`src/rtl/mem_request_sequencer_pkg.sv`:
```
// Shared constants, FSM state type and command-byte helper for the memory request sequencer.
// The optional stall timeout is enabled with MEM_SEQ_TIMEOUT_EN.
package mem_request_sequencer_pkg;

  localparam logic [7:0]  MEM_OP_READ   = 8'h01;
  localparam logic [7:0]  MEM_OP_WRITE  = 8'h02;
  localparam int unsigned CMD_BYTES     = 9;
  localparam logic [15:0] TIMEOUT_LIMIT = 16'hFFFF;

  typedef enum logic [2:0] {
    StIdle,
    StCmd,
    StWdata,
    StRdata,
    StFin
  } seq_state_e;

  // Byte 0 (opcode) is loaded separately at start; this covers address and count bytes.
  function automatic logic [7:0] cmd_byte(logic [3:0] idx, logic [31:0] addr,
                                          logic [31:0] count);
    logic [7:0] b;
    case (idx)
      4'd1:    b = addr[31:24];
      4'd2:    b = addr[23:16];
      4'd3:    b = addr[15:8];
      4'd4:    b = addr[7:0];
      4'd5:    b = count[31:24];
      4'd6:    b = count[23:16];
      4'd7:    b = count[15:8];
      4'd8:    b = count[7:0];
      default: b = 8'h00;
    endcase
    return b;
  endfunction

endpackage

```
`src/rtl/mem_cmd_serializer.sv`:
```
// Serializes opcode, 32-bit address and 32-bit count into a registered 9-byte command stream.
module mem_cmd_serializer
  import mem_request_sequencer_pkg::*;
#(
  parameter int unsigned InterfaceWidth = 8
) (
  input  logic                      clk_i,
  input  logic                      reset_ni,
  input  logic                      start_i,
  input  logic                      abort_i,
  input  logic [7:0]                opcode_i,
  input  logic [31:0]               addr_i,
  input  logic [31:0]               count_i,
  output logic                      cmd_valid_o,
  input  logic                      cmd_ready_i,
  output logic [InterfaceWidth-1:0] cmd_data_o,
  output logic                      last_o
);

  logic [3:0] idx_q;
  logic       valid_q;
  logic [7:0] byte_q;

  assign last_o      = valid_q && (idx_q == 4'(CMD_BYTES - 1));
  assign cmd_valid_o = valid_q;
  assign cmd_data_o  = InterfaceWidth'(byte_q);

  always_ff @(posedge clk_i) begin
    if (!reset_ni || abort_i) begin
      idx_q   <= 4'd0;
      valid_q <= 1'b0;
      byte_q  <= 8'h00;
    end else if (start_i) begin
      idx_q   <= 4'd0;
      valid_q <= 1'b1;
      byte_q  <= opcode_i;
    end else if (valid_q && cmd_ready_i) begin
      if (last_o) begin
        idx_q   <= 4'd0;
        valid_q <= 1'b0;
        byte_q  <= 8'h00;
      end else begin
        idx_q  <= idx_q + 4'd1;
        byte_q <= cmd_byte(idx_q + 4'd1, addr_i, count_i);
      end
    end
  end

endmodule

```
`src/rtl/mem_request_sequencer.sv`:
```
// Block request sequencer: command serialization, write/read data metering and completion.
// Define MEM_SEQ_TIMEOUT_EN to abort transactions stalled for 65535 cycles.
module mem_request_sequencer
  import mem_request_sequencer_pkg::*;
#(
  parameter int unsigned InterfaceWidth = 8,
  parameter int unsigned AddrWidth      = 28,
  parameter int unsigned CountWidth     = 32
) (
  input  logic                      clk_i,
  input  logic                      reset_ni,
  input  logic                      req_valid_i,
  output logic                      req_ready_o,
  input  logic                      req_write_i,
  input  logic [31:0]               req_addr_i,
  input  logic [CountWidth-1:0]     req_count_i,
  output logic                      cmd_valid_o,
  input  logic                      cmd_ready_i,
  output logic [InterfaceWidth-1:0] cmd_data_o,
  input  logic                      src_valid_i,
  output logic                      src_ready_o,
  input  logic [InterfaceWidth-1:0] src_data_i,
  output logic                      wr_valid_o,
  input  logic                      wr_ready_i,
  output logic [InterfaceWidth-1:0] wr_data_o,
  input  logic                      rd_valid_i,
  output logic                      rd_ready_o,
  input  logic [InterfaceWidth-1:0] rd_data_i,
  output logic                      snk_valid_o,
  input  logic                      snk_ready_i,
  output logic [InterfaceWidth-1:0] snk_data_o,
  output logic                      done_o,
  output logic                      err_o
);

  localparam logic [31:0] AddrMask = 32'((64'd1 << AddrWidth) - 64'd1);

  seq_state_e            state_q;
  logic                  write_q;
  logic [31:0]           addr_q;
  logic [CountWidth-1:0] count_q;
  logic                  done_q;
  logic                  err_q;

  logic start, cmd_last, cmd_hs, wr_hs, rd_hs, timeout;

  assign req_ready_o = (state_q == StIdle);
  assign start       = req_ready_o && req_valid_i && (req_count_i != '0);
  assign cmd_hs      = cmd_valid_o && cmd_ready_i;
  assign wr_hs       = (state_q == StWdata) && src_valid_i && wr_ready_i;
  assign rd_hs       = (state_q == StRdata) && rd_valid_i && snk_ready_i;
  assign done_o      = done_q;
  assign err_o       = err_q;

`ifdef MEM_SEQ_TIMEOUT_EN
  logic [15:0] stall_q;
  logic        active;

  assign active  = (state_q == StCmd) || (state_q == StWdata) || (state_q == StRdata);
  // Fires on the stall cycle that would bring the counter to the limit.
  assign timeout = active && !(cmd_hs || wr_hs || rd_hs) && (stall_q == TIMEOUT_LIMIT - 16'd1);

  always_ff @(posedge clk_i) begin
    if (!reset_ni || !active || cmd_hs || wr_hs || rd_hs || timeout) begin
      stall_q <= 16'd0;
    end else begin
      stall_q <= stall_q + 16'd1;
    end
  end
`else
  assign timeout = 1'b0;
`endif

  mem_cmd_serializer #(
    .InterfaceWidth(InterfaceWidth)
  ) u_cmd_serializer (
    .clk_i      (clk_i),
    .reset_ni   (reset_ni),
    .start_i    (start),
    .abort_i    (timeout),
    .opcode_i   (req_write_i ? MEM_OP_WRITE : MEM_OP_READ),
    .addr_i     (addr_q),
    .count_i    (32'(count_q)),
    .cmd_valid_o(cmd_valid_o),
    .cmd_ready_i(cmd_ready_i),
    .cmd_data_o (cmd_data_o),
    .last_o     (cmd_last)
  );

  always_comb begin
    wr_valid_o  = 1'b0;
    wr_data_o   = '0;
    src_ready_o = 1'b0;
    snk_valid_o = 1'b0;
    snk_data_o  = '0;
    rd_ready_o  = 1'b0;
    if (state_q == StWdata) begin
      wr_valid_o  = src_valid_i;
      wr_data_o   = src_data_i;
      src_ready_o = wr_ready_i;
    end
    if (state_q == StRdata) begin
      snk_valid_o = rd_valid_i;
      snk_data_o  = rd_data_i;
      rd_ready_o  = snk_ready_i;
    end
  end

  always_ff @(posedge clk_i) begin
    if (!reset_ni) begin
      state_q <= StIdle;
      write_q <= 1'b0;
      addr_q  <= 32'd0;
      count_q <= '0;
      done_q  <= 1'b0;
      err_q   <= 1'b0;
    end else begin
      done_q <= 1'b0;
      err_q  <= 1'b0;
      unique case (state_q)
        StIdle: begin
          if (req_valid_i) begin
            write_q <= req_write_i;
            addr_q  <= req_addr_i & AddrMask;
            count_q <= req_count_i;
            if (req_count_i == '0) begin
              state_q <= StFin;
              done_q  <= 1'b1;
              err_q   <= 1'b1;
            end else begin
              state_q <= StCmd;
            end
          end
        end
        StCmd: begin
          if (timeout) begin
            state_q <= StFin;
            done_q  <= 1'b1;
            err_q   <= 1'b1;
          end else if (cmd_last && cmd_ready_i) begin
            state_q <= write_q ? StWdata : StRdata;
          end
        end
        StWdata, StRdata: begin
          if (timeout) begin
            state_q <= StFin;
            done_q  <= 1'b1;
            err_q   <= 1'b1;
          end else if (wr_hs || rd_hs) begin
            count_q <= count_q - CountWidth'(1);
            if (count_q == CountWidth'(1)) begin
              state_q <= StFin;
              done_q  <= 1'b1;
            end
          end
        end
        StFin:   state_q <= StIdle;
        default: state_q <= StIdle;
      endcase
    end
  end

endmodule

```
`config.mk`:
```
export PLATFORM = ihp-sg13g2
export DESIGN_NAME = mem_request_sequencer
export DESIGN_NICKNAME = d
export VERILOG_FILES = /design/src/rtl/mem_request_sequencer_pkg.sv /design/src/rtl/mem_cmd_serializer.sv /design/src/rtl/mem_request_sequencer.sv
export SDC_FILE = /design/constraint.sdc
export NUM_CORES = 1
export LEC_CHECK = 0
export CAP_MARGIN = 30
export CORE_MARGIN = 24
export CORE_UTILIZATION = 55
export DETAILED_ROUTE_END_ITERATION = 12
export DONT_BUFFER_PORTS = 1
export GPL_TIMING_DRIVEN = 0
export PLACE_DENSITY = 0.72
export SETUP_SLACK_MARGIN = 0.4
export SLEW_MARGIN = 20
export SYNTH_ARGS = -nofsm -noshare
export SYNTH_HDL_FRONTEND = slang
export SYNTH_SLANG_ARGS = --single-unit
```
`constraint.sdc`:
```
create_clock -name clk_i -period 4.32 [get_ports clk_i]
set_clock_uncertainty 0.15 [all_clocks]
set_input_delay 0.648 -clock clk_i [delete_from_list [all_inputs] [get_ports clk_i]]
set_output_delay 0.648 -clock clk_i [all_outputs]
set_load 0.01 [all_outputs]
```
## After elaboration in Yosys (flattened, before gate mapping)

Cells that the tools add are included.

| cells by class | value |
|---|---|
| add/subtract/negate cells | 2 |
| eq/ne operators | 17 |
| muxes and demuxes | 30 |
| bitwise operators | 1 |
| reductions and logical operators | 23 |

Operators with widths:

| operator | number |
|---|---|
| 2-to-1 mux 32 bit | 2 |
| case mux 32 bit (2 select lines) | 1 |
| case mux 8 bit (8 select lines) | 1 |
| 2-to-1 mux 8 bit | 5 |
| equality test 32 x 1 -> 1 bit (second input constant) | 1 |
| zero test 32 bit | 1 |
| nonzero test 32 bit | 1 |
| subtractor 32 x 1 -> 32 bit (second input constant) | 1 |
| equality test 4 x 3 -> 1 bit (second input constant) | 4 |
| 2-to-1 mux 3 bit | 5 |
| 2-to-1 mux 1 bit | 12 |
| logical AND 1 bit | 9 |
| case mux 3 bit (3 select lines) | 1 |
| equality test 4 x 2 -> 1 bit (second input constant) | 2 |
| equality test 4 bit (second input constant) | 2 |
| != test 2 bit (second input constant) | 4 |
| equality test 3 x 2 -> 1 bit (second input constant) | 2 |
| AND reduction 2 bit | 3 |
| nonzero test 2 bit | 3 |
| adder 4 x 1 -> 4 bit (second input constant) | 1 |
| equality test 4 x 1 -> 1 bit (second input constant) | 1 |
| 2-to-1 mux 4 bit | 1 |
| AND reduction 4 bit | 1 |
| OR reduction 2 bit | 2 |
| other kinds (7) | 7 |

| storage, ports and cells | value |
|---|---|
| register bits after elaboration | 79 |
| input bits | 89 |
| logic and storage cells | 82 |

## Longest topological paths before layout

Gate-level depths: netlist (run 1).

| logic depth | value |
|---|---|
| depth in word-level cells | 6 |
| depth in mapped cells | 9 |
| depth with buffers taken out | 5 |

## By module

A second synthesis (run 1) with hierarchy kept.

| second synthesis, totals | value |
|---|---|
| cells, all modules | 666 |
| area, all modules | 9,764.6 um2 |

Modules (own cells, without submodules):

| module | instances | cells an instance | area an instance (um2) | seq. area each (um2) |
|---|---|---|---|---|
| mem_request_sequencer | 1 | 492 | 7,268.4 | 3,233.3 |
| mem_cmd_serializer | 1 | 174 | 2,496.2 | 636.9 |

## Worst setup path after synthesis (run 1)

Ideal clock, no wire load.

| timing | value |
|---|---|
| path kind | input port to flip-flop |
| start | input req_count_i[17] |
| end | register u_cmd_serializer.byte_q[6] (netlist: u_cmd_serializer.cmd_data_o[6]) |
| setup time | 0.130 ns |
| data arrival time | 1.520 ns |
| slack | 2.520 ns |
| stages | 7 |
| path through | nor4_1 -> nand4_1 -> o21ai_1 -> buf_1 -> nand2_1 -> buf_1 -> nor3_1 |

| between the ends | value |
|---|---|
| word-level cells in the longest chain between the ends | 3 |

RTL lines:

| what | RTL line | source |
|---|---|---|
| start, declared | mem_request_sequencer.sv:16 | `input logic [CountWidth-1:0] req_count_i,` |
| nonzero test 32 bit (*) | mem_request_sequencer.sv:48 | `assign start = req_ready_o && req_valid_i && (req_count_i != '0);` |
| logical AND 1 bit (*) | mem_request_sequencer.sv:48 |  |
| 2-to-1 mux 8 bit / nonzero test 2 bit (equally long branches) | n/a |  |
| end signal, assigned | mem_cmd_serializer.sv:36 | `byte_q <= opcode_i;` |
| end signal, assigned | mem_cmd_serializer.sv:44 | `byte_q <= cmd_byte(idx_q + 4'd1, addr_i, count_i);` |
| end, declared | mem_cmd_serializer.sv:22 | `logic [7:0] byte_q;` |

Every way passes the cells marked *; elsewhere a longest branch is shown, timed or not.
A chain may end at the register's enable or synchronous reset.

## Worst setup path in the final report (run 1)

| timing | value |
|---|---|
| start | register state_q[2] |
| end | output wr_data_o[5] |

| between the ends | value |
|---|---|
| word-level cells in the longest chain between the ends | 2 |

RTL lines:

| what | RTL line | source |
|---|---|---|
| start, declared | mem_request_sequencer.sv:38 | `seq_state_e state_q;` |
| start signal, assigned | mem_request_sequencer.sv:111 | `state_q <= StIdle;` |
| start signal, assigned | mem_request_sequencer.sv:127 | `state_q <= StFin;` |
| start signal, assigned | mem_request_sequencer.sv:131 | `state_q <= StCmd;` |
| equality test 3 x 2 -> 1 bit | mem_request_sequencer.sv:97 | `if (state_q == StWdata) begin` |
| 2-to-1 mux 8 bit | mem_request_sequencer.sv:97 |  |
| end, declared | mem_request_sequencer.sv:25 | `output logic [InterfaceWidth-1:0] wr_data_o,` |

Every way passes these cells.

==> flow_summary.toml, run 1 <==
[cts]
cts_buffers = 17
cts_buffer_depth = 2
cts_resized = 0
post-cts-setup-buffers = 0
htree_num_levels = 4
holdBufCountCts = 0
clk_pin_slew_ns = 0.03
clk_root_buffer_cell = "buf_4"
clock_latency_ns = 0.34
cts.sinks = 79
cts_tree = "built"

[power_and_ir_drop]
combPwrFrac_pct = 10.8
seq_power_share_pct = 61.4
p_sw_share_pct = 19.6
internal-power_uw = 1390
p_sw_uw = 338
power_density_nw_per_um2 = 163
p_clk_share_pct = 27.8
power_uw = 1720
power_leakage_uw = 0.395
peakVddDrop_mv = 3.32

[sta]
timing.fmax_mhz = 410
fin_crit_ns = 2.44
finalMaxSlewViolations = 0
holdWs_ns = 0.150
relSlewSlack_pct = 82.9
setup-violations-final = 0
fin_tns_setup_ns = 0
post-route-period-util_pct = 56.4
rsz0062_at_grt = "false"
final.setup.worst_slack_ns = 1.88
hold_viol = 0
worst_pin_slew_ns = 0.428
drv_fanout = 1

[floorplan]
tap_cells = 0
die-height_um = 178
row_count = 33
dieArea_um2 = 31700
start_util_pct = 57.4
io_pins = 121
die_w_um = 178
fp.coreArea_um2 = 16200

[synth]
yosysSeqAreaShare_pct = 41.6
syn_area_per_cell_um2 = 14.4
synth.largest_area_cell = "dfrbpq_1"
ys_seq_elements = 79
syn_inst = 646
syn_area_um2 = 9310
synth-main-ff-cell = "dfrbpq_1"
synth_warnings = 1
synth.top_cells.by_area = "dfrbpq_1, nand2_1, a21oi_1"
ys_types = 33
synth_top_area_share_pct = 41.6

[cells_and_area]
mostFrequentLayoutCell = "buf_1"
antenna_cells = 0
fin_area_um2 = 10600
areaGrowthSynthToFinish_pct = 13.9
drive_gt1_share_pct = 4.45
nNetsFinal = 877
final_cell_mix = "buf_1, nand2_1, dfrbpq_1, tiehi, a21oi_1"

[status]
violations = "fanout limit"
status = "complete, but fails checks"

[drt]
route.detailed.drc = 0
antenna_left = 0
avgRoutedWirePerCell_um = 31.8
wl_um = 25000
firstDrtPassIters = 5
vias_per_cell = 6.66
dr.first_iter.drc_count = 409
num_vias = 5240

[placed_design]
dpl-instance-area_um2 = 10200
place_congestion = 0.595
dp_slack_ns = 1.87
hpwl_um = 20600
portBuffers = 0

[setup_path]
path_class = "flip-flop to output pin"
reg2reg_depth = 10
rrSetupSlack_ns = 2.18
crit_path_end = "wr_data_o[5]"
arrival_ns = 1.64
cp-start-kind = "flip-flop"
path_max_fanout = 8
endpoint_kind = "output pin"
r2r_end = "addr_q[19]"
worstPathRequired_ns = 3.52
timing.rr.start = "state_q[0]"
worstSetupStartpoint = "state_q[2]"

[grt]
grt_pass1_vias = 5196
grt_pass1_wl_um = 37800
antenna_found_initial = 0
track_usage_pct = 10.8
overflow = 0
grt_max_degree = 17

[run]
maxCapViolations = 0

[min_path]
hold_path_class = "flip-flop to flip-flop"
==> flip-flops by register name (all words and copies together), names as in the netlist <==
signal and cells:
addr_q 28, u_cmd_serializer.cmd_valid_o 1, state_q 3, count_q 32, u_cmd_serializer.idx_q 4, err_o 1, u_cmd_serializer.cmd_data_o 8, done_o 1
write_q 1
==> critical path, cell delays in order (launching register included) <==
cell      delay, ns
dfrbpq_1       0.17
buf_1          0.12
nand2b_1       0.11
buf_1          0.13
buf_1          0.11
buf_1          0.19
nor2_1         0.15
buf_1          0.17
and2_1         0.16
==> logic make-up after synthesis <==
kind of cell              count (synthesis)  synth area share, %
buffers and inverters                    82                 6.88
muxes                                    26                 5.50
DFF                                      79                 41.6
AOI/OAI and AO/OA                       166                 17.7
xor gates and xnor gates                  2                0.312
and+or+nand+nor                         290                 28.0
other                                     1               0.0780
==> metrics by stage <==
step                      instances  util [%]
after global routing            787      65.3
after CTS                       786      65.3
after global placement          724      60.9
after floorplan                 724         -
final                           787      65.3
after detailed placement        768      62.8
==> synthesized netlist by cell type (8+ instances only) <==
library cell   n
a221oi_1      16
nor3_1        28
nand4_1       11
buf_1         47
a21oi_1       71
nor2b_1       11
mux2_1        24
nor4_1        24
nand3_1       18
inv_1         23
o21ai_1       56
or2_1          8
dfrbpq_1      79
nand2_1       90
and2_1        38
buf_2          9
a22oi_1       16
nor2_1        34
==> worst min-delay path by stage <==
stage | startpoint | end | slack, ns | cells after the start
after floorplan | addr_q[21] | addr_q[21] | 0.13 | 2
after global placement | addr_q[8] | addr_q[8] | 0.14 | 2
after detailed placement | addr_q[5] | addr_q[5] | 0.14 | 2
after CTS | addr_q[5] | addr_q[5] | 0.15 | 2
after global routing | addr_q[18] | addr_q[18] | 0.18 | 2
final | write_q | write_q | 0.15 | 2
==> layer usage <==
metal / global-route usage (%) / vias to the layer above / wire length [um]
Metal1: - / 2557 / -
Metal2: 25.9 / 2452 / 11800
Metal3: 17.8 / 225 / 11800
Metal4: 0.315 / 6 / 1330
Metal5: 0 / - / 41
==> power by group through the flow <==
stage	Combinational [uW]	Sequential (uW)	Clock (uW)
final	187	1060	479
after global placement	167	1070	0
after floorplan	131	1060	0
after global routing	206	1060	514
after CTS	182	1060	484
after detailed placement	181	1070	0
==> final cells by class <==
type                       instances  area (um^2)
buffer                            59          515
clock buffer                      17          392
clock inverter                     1         5.44
fill                             849         5630
inverter                          23          125
multi-input combinational        484         4790
sequential                        79         3870
tie                               79          573
timing repair buffer              45          327
Power figures use the tool's default switching activity.
==> run 2, diff against run 1 <==
Clock period 4.32 ns to 2.3 ns, I/O delays scaled along.
==> run 2 against run 1 <==
Largest power group unchanged. Register-to-register slack worse by 1.7 ns. The flow still finishes with violations (fanout limit). Critical endpoint is now wr_data_o[2]. Power grew 90%. Combinational power is 110% higher. Non-clock buffer count grew 37. Sequential share of layout area shrank 2.2 points.
==> flow_summary.toml, run 2 (synthesized netlist as in run 1, its figures left out) <==
[status]
status = "complete, but fails checks"
violations = "fanout limit"

[grt]
grt_pass1_vias = 5309
grt_max_degree = 17
grt-busiest-layer = "Metal2"
use_metal2_pct = 26.4
grt_pass1_wl_um = 38600
overflow = 0
antenna_found_initial = 0
track_usage_pct = 10.9
use_metal3_pct = 17.9
use_metal4_pct = 0.387

[cells_and_area]
final_cell_mix = "nand2_1, buf_1, dfrbpq_1, tiehi, a21oi_1"
mostFrequentLayoutCell = "nand2_1"
nNetsFinal = 914
drive_gt1_share_pct = 7.28
multi_input_area_um2 = 4830
fillers = 787
fin_area_um2 = 11300
largest_reg_flops = 32
antenna_cells = 0
top_register = "count_q"
regArea_um2 = 3870
areaGrowthSynthToFinish_pct = 21.0

[sta]
drv_fanout = 1
fin_crit_ns = 1.81
post-route-period-util_pct = 78.7
relSlewSlack_pct = 86.0
rsz0062_at_grt = "true"
fin_tns_setup_ns = 0
finalMaxSlewViolations = 0
worst_pin_slew_ns = 0.352
timing.fmax_mhz = 552
setup-violations-final = 0
hold_viol = 0

[setup_path]
worstPathCellList = "buf_2 -> nand2b_1 -> buf_4 -> buf_1 -> buf_4 -> nor2_2 -> buf_1 -> and2_1"
crit_family = "buffers and inverters"
endpoint_kind = "output pin"
cp.buffers_inverters = 5
path_class = "flip-flop to output pin"
crit_slowest_cell = "dfrbpq_1"
cp-start-kind = "flip-flop"
slowest_delay_ns = 0.17
worstPathRequired_ns = 1.80
arrival_ns = 1.32
path_max_fanout = 8

[floorplan]
die-height_um = 178
row_count = 33
tap_cells = 0
start_util_pct = 57.4
dieArea_um2 = 31700
die_w_um = 178
io_pins = 121
fp.coreArea_um2 = 16200

[min_path]
hold_path_class = "primary input to flip-flop"

[power_and_ir_drop]
power_density_nw_per_um2 = 291
power_uw = 3280
power_leakage_uw = 0.374
peakVddDrop_mv = 6.08

[cts]
cts_tree = "built"
clock_latency_ns = 0.35
htree_num_levels = 4
clk_root_buffer_cell = "buf_4"
cts_buffers = 17
cts.sinks = 79
cts_buffer_depth = 2
clk_pin_slew_ns = 0.03

[drt]
route.detailed.drc = 0
dr.first_iter.drc_count = 432
wl_um = 25300
vias_per_cell = 6.53
num_vias = 5382
antenna_left = 0
firstDrtPassIters = 4
avgRoutedWirePerCell_um = 30.7

[placed_design]
dpl-instance-area_um2 = 10200
portBuffers = 0
place_congestion = 0.595
hpwl_um = 20600

[run]
maxCapViolations = 0
run 2: changes by cell type in the layout (fill, tap and decap cells not counted), moves of 4 or more:
| cell | delta |
|---|---|
| dlygate4sd3_1 | +33 |
| buf_2 | +11 |
| buf_1 | -12 |
| buf_4 | +4 |
| and2_1 | -5 |
| and2_2 | +5 |
run 2: where the power goes:
part           switching [uW]  internal (uW)  total [uW]
logic                     228            165         393
registers                41.1           1950        1990
clock network             372            526         899
run 2: per-layer routing:
metal | wire length [um] | vias to the layer above
Metal1 | - | 2634
Metal2 | 11900 | 2486
Metal3 | 11800 | 252
Metal4 | 1510 | 10
Metal5 | 61 | -
run 2: final cells by class:
cell class / instances / area share [%]
clock inverter: 1 / 0.0483
buffer: 59 / 4.70
clock buffer: 17 / 3.48
inverter: 23 / 1.11
tie: 79 / 5.09
sequential: 79 / 34.3
multi-input combinational: 484 / 42.8
timing repair buffer: 82 / 8.39
run 2: what timing repair did:
action / CTS / global route
gates resized for setup: 14 / 17
pin swaps: 0 / 2
cloned: 0 / 0
setup buffers: 0 / 4
hold buffers: 30 / 3
endpoints found under the hold margin: 32 / 3
setup endpoints to repair: 34 / 59
run 2: path summary, 6_finish.rpt:
check	depth (start not counted)	from	slack, ns	endpoint
max	8	state_q[2]	0.49	wr_data_o[2]
min	2	req_valid_i	0.02	done_o
max reg2reg	8	count_q[10]	0.50	count_q[19]
min reg2reg	2	write_q	0.15	write_q
run 2: worst register-to-register path, delay by kind of cell (launching register included):
family / cells / stage delay (ns)
buf+inv: 3 / 0.42
compound gates: 1 / 0.13
mux: 1 / 0.20
simple gates: 3 / 0.60
flops: 1 / 0.17
run 2: per-stage QoR:
step                      setup WS [ns]  hold WS [ns]  util [%]  cells
final                             0.490        0.0183      69.5    824
after global routing              0.371       0.00274      69.5    824
after CTS                         0.388       0.00487      68.5    816
after detailed placement          0.153         0.144      62.8    768
after global placement            0.302         0.139      60.9    724
after floorplan                   0.799         0.127         -    724
==> run 3, diff against run 2 <==
Settings changed: ABC_AREA set to 1, PLACE_DENSITY 0.72 to 0.73.
Clock period 2.3 ns to 1.9 ns, I/O delays scaled along.
==> run 3 against run 2 <==
The flow still finishes with violations (fanout limit). Non-clock buffer count rose by 10. Core utilization rose by 6.6 points. Routed wire length rose by 3.5%. Critical path depth rose by 2. Final cell count rose by 11%. Worst hold slack improved by 0.0073 ns. Power rose by 110%. Cell area rose by 8.3%. Via count rose by 5.0%. Synthesized cell count rose by 8.0%. Critical endpoint is now count_q[15]. Largest power group unchanged.
==> flow_summary.toml, run 3 <==
[grt]
overflow = 0
grt_pass1_vias = 5277
grt_max_degree = 17
track_usage_pct = 10.7
antenna_found_initial = 0
grt_pass1_wl_um = 37300

[synth]
synth_top_area_share_pct = 42.2
syn_area_per_cell_um2 = 13.1
ys_top_cells_by_count = "nand2_1, a21oi_1, inv_1"
syn_inst = 698
ys_types = 32
synth.largest_area_cell = "dfrbpq_1"
synth-main-ff-cell = "dfrbpq_1"
synth_warnings = 1
yosysSeqAreaShare_pct = 42.2
syn_area_um2 = 9160
synth.top_cells.by_area = "dfrbpq_1, a21oi_1, nand2_1"
yosysMostFrequentCell = "nand2_1"
ys_seq_elements = 79

[cells_and_area]
mostFrequentLayoutCell = "nand2_1"
drive_gt1_share_pct = 19.2
areaGrowthSynthToFinish_pct = 33.1
fin_util_pct = 76.0
largest_reg_flops = 32
antenna_cells = 0
nNetsFinal = 1003
fin_cells = 913
final_cell_mix = "nand2_1, inv_1, tiehi, a21oi_1, dfrbpq_1"
top_register = "count_q"

[setup_path]
rrSetupSlack_ns = 0.39
cp-start-kind = "flip-flop"
reg2reg_depth = 10
r2r_end = "count_q[15]"
path_max_fanout = 5
slowest_delay_ns = 0.22
crit_top_cell = "nand2_1"
cp.buffers_inverters = 1
crit_slowest_cell = "dfrbpq_1"
endpoint_kind = "flip-flop"
crit_family = "simple AND/OR/NAND/NOR gates"
worstPathCellList = "nor2_1 -> nand2_1 -> inv_2 -> nand2_2 -> nor2_2 -> nand2_1 -> nand2_1 -> nand3_1 -> nand2_1 -> a21oi_1"
arrival_ns = 1.56
timing.rr.start = "count_q[4]"
path_class = "flip-flop to flip-flop"
worstPathRequired_ns = 1.95

[sta]
holdWs_ns = 0.0256
worst_pin_slew_ns = 0.376
hold_viol = 0
post-route-period-util_pct = 79.3
finalMaxSlewViolations = 0
setup-violations-final = 0
rsz0062_at_grt = "true"
drv_fanout = 1
timing.fmax_mhz = 664
relSlewSlack_pct = 85.0
fin_crit_ns = 1.51

[placed_design]
dp_cells = 805
hpwl_um = 19400
place_congestion = 0.633
portBuffers = 0

[cts]
clock_latency_ns = 0.33
htree_num_levels = 4
clk_pin_slew_ns = 0.04
cts_buffer_depth = 2
clk_root_buffer_cell = "buf_4"
cts_tree = "built"
cts.sinks = 79
cts_buffers = 17

[drt]
dr.first_iter.drc_count = 472
num_vias = 5650
wl_um = 26200
antenna_left = 0
route.detailed.drc = 0
avgRoutedWirePerCell_um = 28.7
vias_per_cell = 6.19
firstDrtPassIters = 5

[min_path]
whs_endpoint = "count_q[21]"
hold_path_class = "primary input to flip-flop"
min_path_cells = 3
min_from = "req_count_i[21]"

[floorplan]
fp.coreArea_um2 = 16000
die-height_um = 177
io_pins = 121
tap_cells = 0
start_util_pct = 57.1
dieArea_um2 = 31400
die_w_um = 177
row_count = 33

[status]
status = "complete, but fails checks"
violations = "fanout limit"

[power_and_ir_drop]
power_uw = 6980
peakVddDrop_mv = 15.8
power_leakage_uw = 0.328
power_density_nw_per_um2 = 572

[run]
maxCapViolations = 0
-- run 3: worst max-delay path by stage --
stage / from / endpoint / slack [ns] / cells past startpoint
2_1_floorplan: state_q[2] / count_q[17] / 0.58 / 12
3_3_place_gp: state_q[0] / addr_q[4] / 0.31 / 7
3_5_place_dp: state_q[0] / count_q[17] / -0.09 / 10
4_1_cts: state_q[2] / rd_ready_o / 0.39 / 6
5_1_grt: state_q[2] / count_q[0] / 0.33 / 14
6_report: count_q[4] / count_q[15] / 0.39 / 10
-- run 3: worst register-to-register path, stage delays in order (launching register included) --
cell and delay [ns]:
dfrbpq_1 0.22, nor2_1 0.09, nand2_1 0.11, inv_2 0.06, nand2_2 0.12, nor2_2 0.15, nand2_1 0.13, nand2_1 0.10
nand3_1 0.13, nand2_1 0.07, a21oi_1 0.08
-- run 3: cell type report --
| class | instances | area [um^2] |
|---|---|---|
| Timing Repair Buffer | 119 | 1650 |
| Multi-Input combinational cell | 492 | 4630 |
| Clock inverter | 1 | 5.44 |
| Tie cell | 79 | 573 |
| Fill cell | 714 | 3850 |
| Buffer | 32 | 495 |
| Clock buffer | 17 | 392 |
| Sequential cell | 79 | 3880 |
| Inverter | 94 | 579 |
-- run 3: kinds of logic after synthesis --
logic type	share of synthesized area (%)
simple gates	28.9
compound gates	18.3
buf+inv	9.82
flops	42.2
xor+xnor	0.475
mux	0.198
other cells	0.0792
-- run 3: report_power, final --
group          internal, uW  switching, uW
Sequential             2830            236
Clock                   636            451
Combinational          1280           1550
-- run 3: timing repair --
action	4_1_cts	5_1_grt
pin swaps	12	40
gates cloned	0	0
resized for setup	55	78
setup buffers	15	37
hold buffers	37	1
hold endpoints to repair	38	1
endpoints found under the setup margin	74	83
-- run 3: metal layers --
metal	track usage, %	routed length [um]
Metal4	1.37	2520
Metal2	26.0	12400
Metal5	0	132
Metal3	16.7	11200
-- run 3: metrics by stage --
step	setup TNS [ns]	cell area [um^2]	setup slack (ns)
2_1_floorplan	0	9730	0.582
3_3_place_gp	0	9730	0.306
3_5_place_dp	-1.77	9940	-0.0852
4_1_cts	0	11400	0.390
5_1_grt	0	12200	0.326
6_report	0	12200	0.394
